[src/rtl/traffic_pkg.sv]
// Shared constants for the traffic-light controller and its interval timer.
// Holds timer FSM encodings, default tick counts and a config sanity check.
package traffic_pkg;

    localparam logic [1:0] TMR_IDLE = 2'd0;
    localparam logic [1:0] TMR_RUN  = 2'd1;
    localparam logic [1:0] TMR_DONE = 2'd2;

    localparam int TS_TICKS_DEF = 3;
    localparam int TL_TICKS_DEF = 8;

    function automatic bit timer_cfg_ok(input int cw, input int ts,
                                        input int tl, input int ps);
        return (ts >= 1) && (ts < tl) && (tl <= (1 << cw) - 1) && (ps >= 1);
    endfunction

endpackage

[src/rtl/tick_prescaler.sv]
// Divides clk into ticks: one tick every PRESCALE enabled cycles.
// clr restarts the division and suppresses the tick on that edge.
module tick_prescaler #(
    parameter int PRESCALE = 1
) (
    input  logic clk,
    input  logic reset,
    input  logic clr,
    input  logic en,
    output logic tick
);

    localparam int PW = (PRESCALE > 1) ? $clog2(PRESCALE) : 1;

    logic [PW-1:0] r_cnt;
    logic          w_wrap;

    assign w_wrap = (r_cnt == PW'(PRESCALE - 1));
    assign tick   = en && !clr && w_wrap;

    always_ff @(posedge clk) begin
        if (!reset || clr) begin
            r_cnt <= '0;
        end else if (en) begin
            r_cnt <= w_wrap ? '0 : r_cnt + PW'(1);
        end
    end

endmodule

[src/rtl/traffic_interval_timer.sv]
// Measures time since the last start pulse and raises sticky short/long flags.
// Elapsed saturates at TL_TICKS; a start pulse always wins over a tick.
module traffic_interval_timer
    import traffic_pkg::*;
#(
    parameter int CNT_W    = 4,
    parameter int TS_TICKS = TS_TICKS_DEF,
    parameter int TL_TICKS = TL_TICKS_DEF,
    parameter int PRESCALE = 1
) (
    input  logic             clk,
    input  logic             reset,
    input  logic             st,
    output logic             ts,
    output logic             tl,
    output logic             busy,
    output logic [CNT_W-1:0] elapsed
);

    if (!timer_cfg_ok(CNT_W, TS_TICKS, TL_TICKS, PRESCALE)) begin : g_bad_cfg
        $error("traffic_interval_timer: illegal tick/width parameters");
    end

    logic [1:0]       r_state;
    logic [CNT_W-1:0] r_elapsed;
    logic             r_ts;
    logic             r_tl;
    logic             r_busy;
    logic             w_tick;
    logic             w_run;
    logic [CNT_W-1:0] w_next;

    assign w_run  = (r_state == TMR_RUN);
    assign w_next = r_elapsed + CNT_W'(1);

    tick_prescaler #(
        .PRESCALE (PRESCALE)
    ) u_presc (
        .clk   (clk),
        .reset (reset),
        .clr   (st),
        .en    (w_run),
        .tick  (w_tick)
    );

    always_ff @(posedge clk) begin
        if (!reset) begin
            r_state   <= TMR_IDLE;
            r_elapsed <= '0;
            r_ts      <= 1'b0;
            r_tl      <= 1'b0;
            r_busy    <= 1'b0;
        end else if (st) begin
            r_state   <= TMR_RUN;
            r_elapsed <= '0;
            r_ts      <= 1'b0;
            r_tl      <= 1'b0;
            r_busy    <= 1'b1;
        end else if (w_run && w_tick) begin
            r_elapsed <= w_next;
            if (w_next == CNT_W'(TS_TICKS)) begin
                r_ts <= 1'b1;
            end
            // Reaching the long threshold also freezes elapsed in DONE
            if (w_next == CNT_W'(TL_TICKS)) begin
                r_tl    <= 1'b1;
                r_state <= TMR_DONE;
                r_busy  <= 1'b0;
            end
        end
    end

    assign ts      = r_ts;
    assign tl      = r_tl;
    assign busy    = r_busy;
    assign elapsed = r_elapsed;

endmodule
[config.mk]
export PLATFORM = ihp-sg13g2
export DESIGN_NAME = traffic_interval_timer
export DESIGN_NICKNAME = d
export VERILOG_FILES = /design/src/rtl/traffic_pkg.sv /design/src/rtl/tick_prescaler.sv /design/src/rtl/traffic_interval_timer.sv
export SDC_FILE = /design/constraint.sdc
export NUM_CORES = 1
export LEC_CHECK = 0
export BUFFER_PORTS_ARGS = -buffer_cell sg13g2_buf_2
export CAP_MARGIN = 20
export CORE_AREA = 18 18 81 84
export DETAILED_ROUTE_END_ITERATION = 16
export DIE_AREA = 0 0 99 102
export GPL_ROUTABILITY_DRIVEN = 1
export GPL_TIMING_DRIVEN = 0
export HOLD_SLACK_MARGIN = 0.05
export PLACE_DENSITY = 0.3
export SLEW_MARGIN = 10
export SYNTH_ARGS = -nofsm -noshare
export SYNTH_HDL_FRONTEND = slang
export SYNTH_SLANG_ARGS = --single-unit
[constraint.sdc]
create_clock -name clk -period 0.8 [get_ports clk]
set_input_delay 0.16 -clock clk [delete_from_list [all_inputs] [get_ports clk]]
set_output_delay 0.16 -clock clk [all_outputs]
set_load 0.02 [all_outputs]
# [Word-level counts from Yosys, hierarchy flattened]
# Cells that the tools add are included.
# Widths: inputs -> output; s select.
[word_totals] register_bits=9 input_bits=3 output_inout_bits=7 elab_cells=32
[op_classes] addsub=2 n_eq_ne=3 muxes=7 bitwise_logic=2 n_reduce_logical=12
[op_table] cell="$mux 1" count=7
[op_table] cell="$reduce_and 2->1" count=3
[op_table] cell="$add 4x1->4 const B" count=1
[op_table] cell="$eq 4x2->1 const B" count=1
[op_table] cell="$eq 4x4->1 const B" count=1
[op_table] cell="$reduce_bool 2->1" count=2
[op_table] cell="$logic_and 1x1->1" count=3
[op_table] cell="$eq 2x1->1 const B" count=1
[op_table] cell="$logic_not 1->1" count=2
[op_table] cell="$not 1->1" count=2
[op_table] cell="$reduce_or 2->1" count=1
[op_table] cell="$add 1x1->1 const B" count=1
[op_table] cell="$logic_or 1x1->1" count=1

# [Logic depth before layout (Yosys ltp)]
# Gate-level depths: netlist (run 1).
[depth] word_depth=6 ltp_mapped=3 ltp_nobuf=3

# [Cells and area by module]
# A second synthesis (run 1) with hierarchy kept.
[unflattened] cells_unflattened=38 hier_area_um2=633.2
[by_module_without_submodules] mod="traffic_interval_timer" instances=1 cells_per_inst=37 area_each_um2=620.5 seq_area_each_um2=342.9
[by_module_without_submodules] mod="tick_prescaler" instances=1 cells_per_inst=1 area_each_um2=12.7 seq_area_each_um2=0.0

# [Worst setup path after synthesis (run 1)]
# OpenSTA, ideal clock, no wires.
[synth_path] path_kind="flip-flop to flip-flop" from="reg r_state[0]" to="reg r_ts (netlist: ts)" setup_ps=125 arrival_time_ps=706 required_ps=675 slack_ps=-31 stages_incl_launch_ff=4 n_path_buf=0 synth_period_minus_slack_ps=831 path_cell_list="dfrbpq_1 nand3b_1 or4_1 a21oi_2"
[synth_via] elab_chain_len=5
[synth_lines] item="start, declared" line_no="traffic_interval_timer.sv:24" source="logic [1:0] r_state;"
[synth_lines] item="start signal, assigned" line_no="traffic_interval_timer.sv:48" source="r_state <= TMR_IDLE;"
[synth_lines] item="start signal, assigned" line_no="traffic_interval_timer.sv:54" source="r_state <= TMR_RUN;"
[synth_lines] item="start signal, assigned" line_no="traffic_interval_timer.sv:67" source="r_state <= TMR_DONE;"
[synth_lines] item="$eq 2x1->1 *" line_no="traffic_interval_timer.sv:33" source="assign w_run = (r_state == TMR_RUN);"
[synth_lines] item="$logic_and 1x1->1 (2 in series)" line_no="tick_prescaler.sv:19" source="assign tick = en && !clr && w_wrap;"
[synth_lines] item="$logic_and 1x1->1 *" line_no="traffic_interval_timer.sv:59" source="end else if (w_run && w_tick) begin"
[synth_lines] item="$reduce_and 2->1 (no source line) *"
[synth_lines] item="end signal, assigned" line_no="traffic_interval_timer.sv:50" source="r_ts <= 1'b0;"
[synth_lines] item="end signal, assigned" line_no="traffic_interval_timer.sv:56" source="r_ts <= 1'b0;"
[synth_lines] item="end signal, assigned" line_no="traffic_interval_timer.sv:62" source="r_ts <= 1'b1;"
[synth_lines] item="end, declared" line_no="traffic_interval_timer.sv:26" source="logic r_ts;"
# Mark *: on every way between the ends. The rest lies on a longest branch, timed or not.
# A chain may end at the register's enable or synchronous reset.

==> results of run 1 <==
path summary, 6_finish.rpt:
path,to,cells after the start
worst max-delay path,ts$_SDFFE_PP0P_,4
worst min-delay path,r_state[0]$_SDFFE_PN0P_,3
worst max register to register,ts$_SDFFE_PP0P_,4
worst min register to register,ts$_SDFFE_PP0P_,2
final cells by class:
type	instances	area (um2)
Tie cell	7	50.8
Fill cell	308	3210
Clock buffer	3	27.2
Clock inverter	1	5.44
Sequential cell	7	350
Timing Repair Buffer	13	118
Inverter	5	27.2
Multi-Input combinational cell	21	221
metrics by stage:
stage | setup slack, ps | instance area, um2 | power (mW)
2_1_floorplan | -17.0 | 646 | 0.509
3_3_place_gp | -57.0 | 728 | 0.522
3_5_place_dp | -66.2 | 728 | 0.522
4_1_cts | 14.5 | 777 | 0.690
5_1_grt | -22.5 | 800 | 0.718
6_report | 29.3 | 800 | 0.682
layout by cell type, fill, tap and decap left out:
cell type	count
a21oi_1	4
a21oi_2	1
buf_1	3
buf_2	12
buf_4	1
dfrbpq_1	3
dfrbpq_2	4
inv_1	6
nand2_1	2
nand3b_1	3
nor2_1	2
nor2b_1	1
o21ai_1	3
or2_2	1
or3_1	1
or4_1	1
tiehi	7
xnor2_1	1
xor2_1	1
worst min-delay path, delay by kind of cell:
| family | cells | cell delay [ps] |
|---|---|---|
| compound gates | 1 | 30 |
| buf+inv | 2 | 90 |
flip-flops by register name, indices dropped and copies added (netlist names):
name	flops
elapsed	4
r_state	1
tl	1
ts	1
cell families after synthesis:
logic type,count (synthesis),synth area share (%)
AO/OA/AOI/OAI,8,13.0
buffers and inverters,5,4.55
other,1,1.21
AND/OR/NAND/NOR,11,19.1
flip-flops,7,57.3
XOR/XNOR,2,4.85
timing repair:
| item | CTS | global route |
|---|---|---|
| pin swaps | 0 | 1 |
| setup buffers | 1 | 3 |
| gates resized for setup | 1 | 1 |
| setup endpoints to repair | 5 | 5 |
power by group through the flow:
stage | sequential (mW) | clock (mW) | combinational (mW)
global placement | 0.493 | 0 | 0.0295
detailed placement | 0.492 | 0 | 0.0298
finish | 0.485 | 0.165 | 0.0316
CTS | 0.485 | 0.175 | 0.0301
floorplan | 0.494 | 0 | 0.0148
global route | 0.485 | 0.197 | 0.0360
per-layer routing:
| layer | wire length, um | GRT usage (%) | vias up |
|---|---|---|---|
| Metal3 | 557 | 3.68 | 0 |
| Metal4 | 0 | 0 | 0 |
| Metal2 | 598 | 3.90 | 92 |
| Metal5 | 0 | 0 | - |
| Metal1 | - | - | 156 |
==> flow_summary.toml, run 1 <==
[worst_setup_path]
critPathBufInv = 1
worstPathMaxFanout = 6
slowest_delay_ps = 200
path_class = "reg -> reg"
cp_top_family = "simple AND/OR/NAND/NOR gates"
cp_slowest_cell = "dfrbpq_2"
cp_cell_sequence = "nand3b_1 > buf_4 > or4_1 > a21oi_2"
cp-start-kind = "flip-flop"
r2r_start = "tl$_SDFFE_PP0P_"
cp.arrival_ps = 800
crit_required_ps = 830
worstSetupEndpointType = "flip-flop"
worst-r2r-setup-slack_ps = 30
setup.worst_path.start = "tl$_SDFFE_PP0P_"

[clocking]
postCtsHoldBufs = 0
clk_pin_slew_ps = 50
htreeDepth = 1
clock_latency_ps = 150
root_buffer = "buf_2"
cts_made_buffers = 3
cts_tree = "built"
clockBufferDepth = 2
numClockSinks = 7

[power_and_ir_drop]
p_switching_mw = 0.111
internal_power_mw = 0.571
swShare_pct = 16.2
seqPwrFrac_pct = 71.2
ir_drop_v = 0.00269
p_clk_share_pct = 24.2
p_comb_share_pct = 4.6
power.leakage_nw = 199
cellPowerDensity_nw_per_um2 = 852

[global_routing]
grt.total_usage_pct = 1.90
grt_pass1_wl_um = 1840
grt_max_degree = 8
grt_overflow = 0
grt_pass1_vias = 279
antenna_found_initial = 0

[synth]
synth_seq_cells = 7
postSynthCellCount = 34
synthTopCellsByArea = "dfrbpq_1 57%, nand3b_1 6.4%, a21oi_1 6.1%"
syn_area_per_cell_um2 = 17.6
ys.warnings.count = 1
synth_top_area_share_pct = 57.3
synth_commonest_cells = "7 x dfrbpq_1, 5 x inv_1, 4 x a21oi_1"
yosysUniqueCellTypes = 15
yosysMostFrequentCell = "dfrbpq_1"
ys_seq_area_share_pct = 57.3
syn_area_um2 = 599
synth_largest_area_cell = "dfrbpq_1"
ys.flop_type = "dfrbpq_1"

[floorplanning]
core_area_um2 = 4010
taps = 0
dieArea_um2 = 10100
die_h_um = 102
row_count = 17
start_util_pct = 14.9
ios = 10
die_w_um = 99

[timing]
whs_ps = 149
slew_viol_final = 0
finalSetupViolCount = 0
tns_ps = 0
drv_fanout = 0
rsz0062_at_grt = "yes"
min_period_over_period_pct = 96.3
max_freq_mhz = 1300
period_needed_ps = 771
hold_viol = 0
slew_headroom_pct = 92.6
finClkSkew_ps = 5.29
worst_pin_slew_ps = 185

[detailed_routing]
routed_wirelength_um = 1160
num_vias = 248
drt_first_pass_iters = 2
avgViaCountPerCell = 4.35
ant_nets = 0
drt_iter0_drc = 11
drc = 0
wl_per_cell_um = 20.3

[final_layout]
fin_cells = 57
area_growth_pct = 33.6
drive_gt1_share_pct = 33.3
antenna_cells = 0
nets = 61
utilization_pct = 20.0

[worst_hold_path]
hp-class = "in -> reg"
hold_start = "reset"

[placed_design]
dp.cells = 49
portBuffers = 9
place_congestion = 0.476

[run_status]
status = "finished, final reports clean"

[flow_run]
drv_cap = 0
(Power assumes the default switching activity.)
==> run 2: changes to the inputs <==
BUFFER_PORTS_ARGS = default   (was -buffer_cell sg13g2_buf_2)
DONT_BUFFER_PORTS = 1   (was default)
RECOVER_POWER = 50   (was default)
==> run 2 against run 1 <==
  * Critical path type unchanged
  * Largest cell class unchanged
  * Utilization fell by 2.4 points
  * The run now ends with negative setup slack unresolved
  * Setup slack got worse by 49 ps
  * Power fell by 1.5%
==> flow_summary.toml, run 2 (synthesis gave the netlist of run 1 again) <==
[worst_setup_path]
cp.arrival_ps = 840
slowest_delay_ps = 230
worstSetupEndpointType = "flip-flop"
cp_cell_sequence = "nand3b_1 > buf_4 > or4_1 > a21oi_2"
crit_required_ps = 820
path_class = "reg -> reg"
worstPathMaxFanout = 6
cp_top_family = "simple AND/OR/NAND/NOR gates"
cp_slowest_cell = "dfrbpq_2"
cp-start-kind = "flip-flop"
critPathBufInv = 1

[power_and_ir_drop]
p_clk_share_pct = 24.3
p_comb_share_pct = 2.6
p_switching_mw = 0.106
seqPwrFrac_pct = 73.1
cellPowerDensity_nw_per_um2 = 951
swShare_pct = 15.8
p_total_mw = 0.671
internal_power_mw = 0.565
power.leakage_nw = 206
ir_drop_v = 0.00297

[timing]
period_needed_ps = 820
whs_ps = 78.1
min_period_over_period_pct = 103
slew_viol_final = 0
drv_fanout = 0
setup_ws_ps = -20.2
finClkSkew_ps = 8.02
worst_pin_slew_ps = 186
rsz0062_at_grt = "yes"
tns_ps = -20.2
finalSetupViolCount = 1
hold_viol = 0
slew_headroom_pct = 92.6
max_freq_mhz = 1220

[floorplanning]
die_h_um = 102
dieArea_um2 = 10100
taps = 0
start_util_pct = 14.9
core_area_um2 = 4010
die_w_um = 99
ios = 10
row_count = 17

[clocking]
clock_latency_ps = 150
root_buffer = "buf_2"
cts_tree = "built"
cts_made_buffers = 3
numClockSinks = 7
clk_pin_slew_ps = 50
postCtsHoldBufs = 0
htreeDepth = 1
clockBufferDepth = 2

[worst_hold_path]
hp-class = "in -> reg"

[final_layout]
layout_commonest_cell = "tiehi"
fin_cells = 46
nets = 50
area_growth_pct = 17.9
largest_reg_flops = 4
register_area_um2 = 352
fillerInstances = 299
final_cell_mix = "7 x tiehi, 6 x inv_1, 5 x dfrbpq_2, 4 x a21oi_1"
postLayoutCellArea_um2 = 706
drive_gt1_share_pct = 23.9
multi_input_area_um2 = 221
antenna_cells = 0
utilization_pct = 17.6

[global_routing]
grt.total_usage_pct = 1.75
grt_overflow = 0
grt_pass1_wl_um = 1740
antenna_found_initial = 0
grt_pass1_vias = 249
grt_max_degree = 8

[detailed_routing]
drc = 0
routed_wirelength_um = 1080
ant_nets = 0
avgViaCountPerCell = 5.02
drt_iter0_drc = 12
num_vias = 231
drt_first_pass_iters = 3
wl_per_cell_um = 23.5

[placed_design]
portBuffers = 0
place_worst_setup_slack_ps = -137
place_congestion = 0.476
dp.cells = 40
dp_hpwl_um = 823
place_area_um2 = 646

[flow_run]
drv_cap = 0

[run_status]
violations = "negative setup slack"
status = "complete, but fails checks"
==> run 2: cell types whose count changed in the layout (fill, tap and decap cells not counted), sizes merged <==
cell / change
buf: -11
==> run 2: area by class of cell <==
cell class                 count  area share [%]
clock inverter                 1           0.771
timing repair buffer           2            3.08
tie                            7            7.20
clock buffer                   3            3.86
multi-input combinational     21            31.4
sequential                     7            49.9
inverter                       5            3.86
==> run 2: repair_timing <==
action | 4_1_cts | 5_1_grt
setup buffers | 2 | 0
setup endpoints to repair | 5 | 5
gates resized for setup | 3 | 0
pin swaps | 1 | 1
==> run 2: worst register-to-register path: cells and delay by family, from the launching register on <==
kind	cells	stage delay [ps]
AND/OR/NAND/NOR	2	290
flip-flops	1	230
buffers and inverters	1	100
AO/OA/AOI/OAI	1	70
==> run 2: path summary, 6_finish.rpt <==
| path | startpoint | end | slack [ps] | cells after the start |
|---|---|---|---|---|
| worst max-delay path | tl$_SDFFE_PP0P_ | ts$_SDFFE_PP0P_ | -20 | 4 |
| worst min-delay path | reset | r_state[0]$_SDFFE_PN0P_ | 80 | 2 |
| worst max register to register | tl$_SDFFE_PP0P_ | ts$_SDFFE_PP0P_ | -20 | 4 |
| worst min register to register | tl$_SDFFE_PP0P_ | tl$_SDFFE_PP0P_ | 360 | 2 |
==> run 2: layer usage <==
| layer | track usage [%] | wire length (um) |
|---|---|---|
| Metal5 | 0 | 0 |
| Metal3 | 3.46 | 541 |
| Metal2 | 3.53 | 528 |
| Metal4 | 0 | 9 |
==> run 2: power by group through the flow <==
stage	Clock [mW]	Sequential (mW)	Combinational, mW
finish	0.163	0.491	0.0177
global route	0.188	0.491	0.0217
CTS	0.172	0.491	0.0182
detailed placement	0	0.497	0.0177
global placement	0	0.497	0.0177
floorplan	0	0.494	0.0148
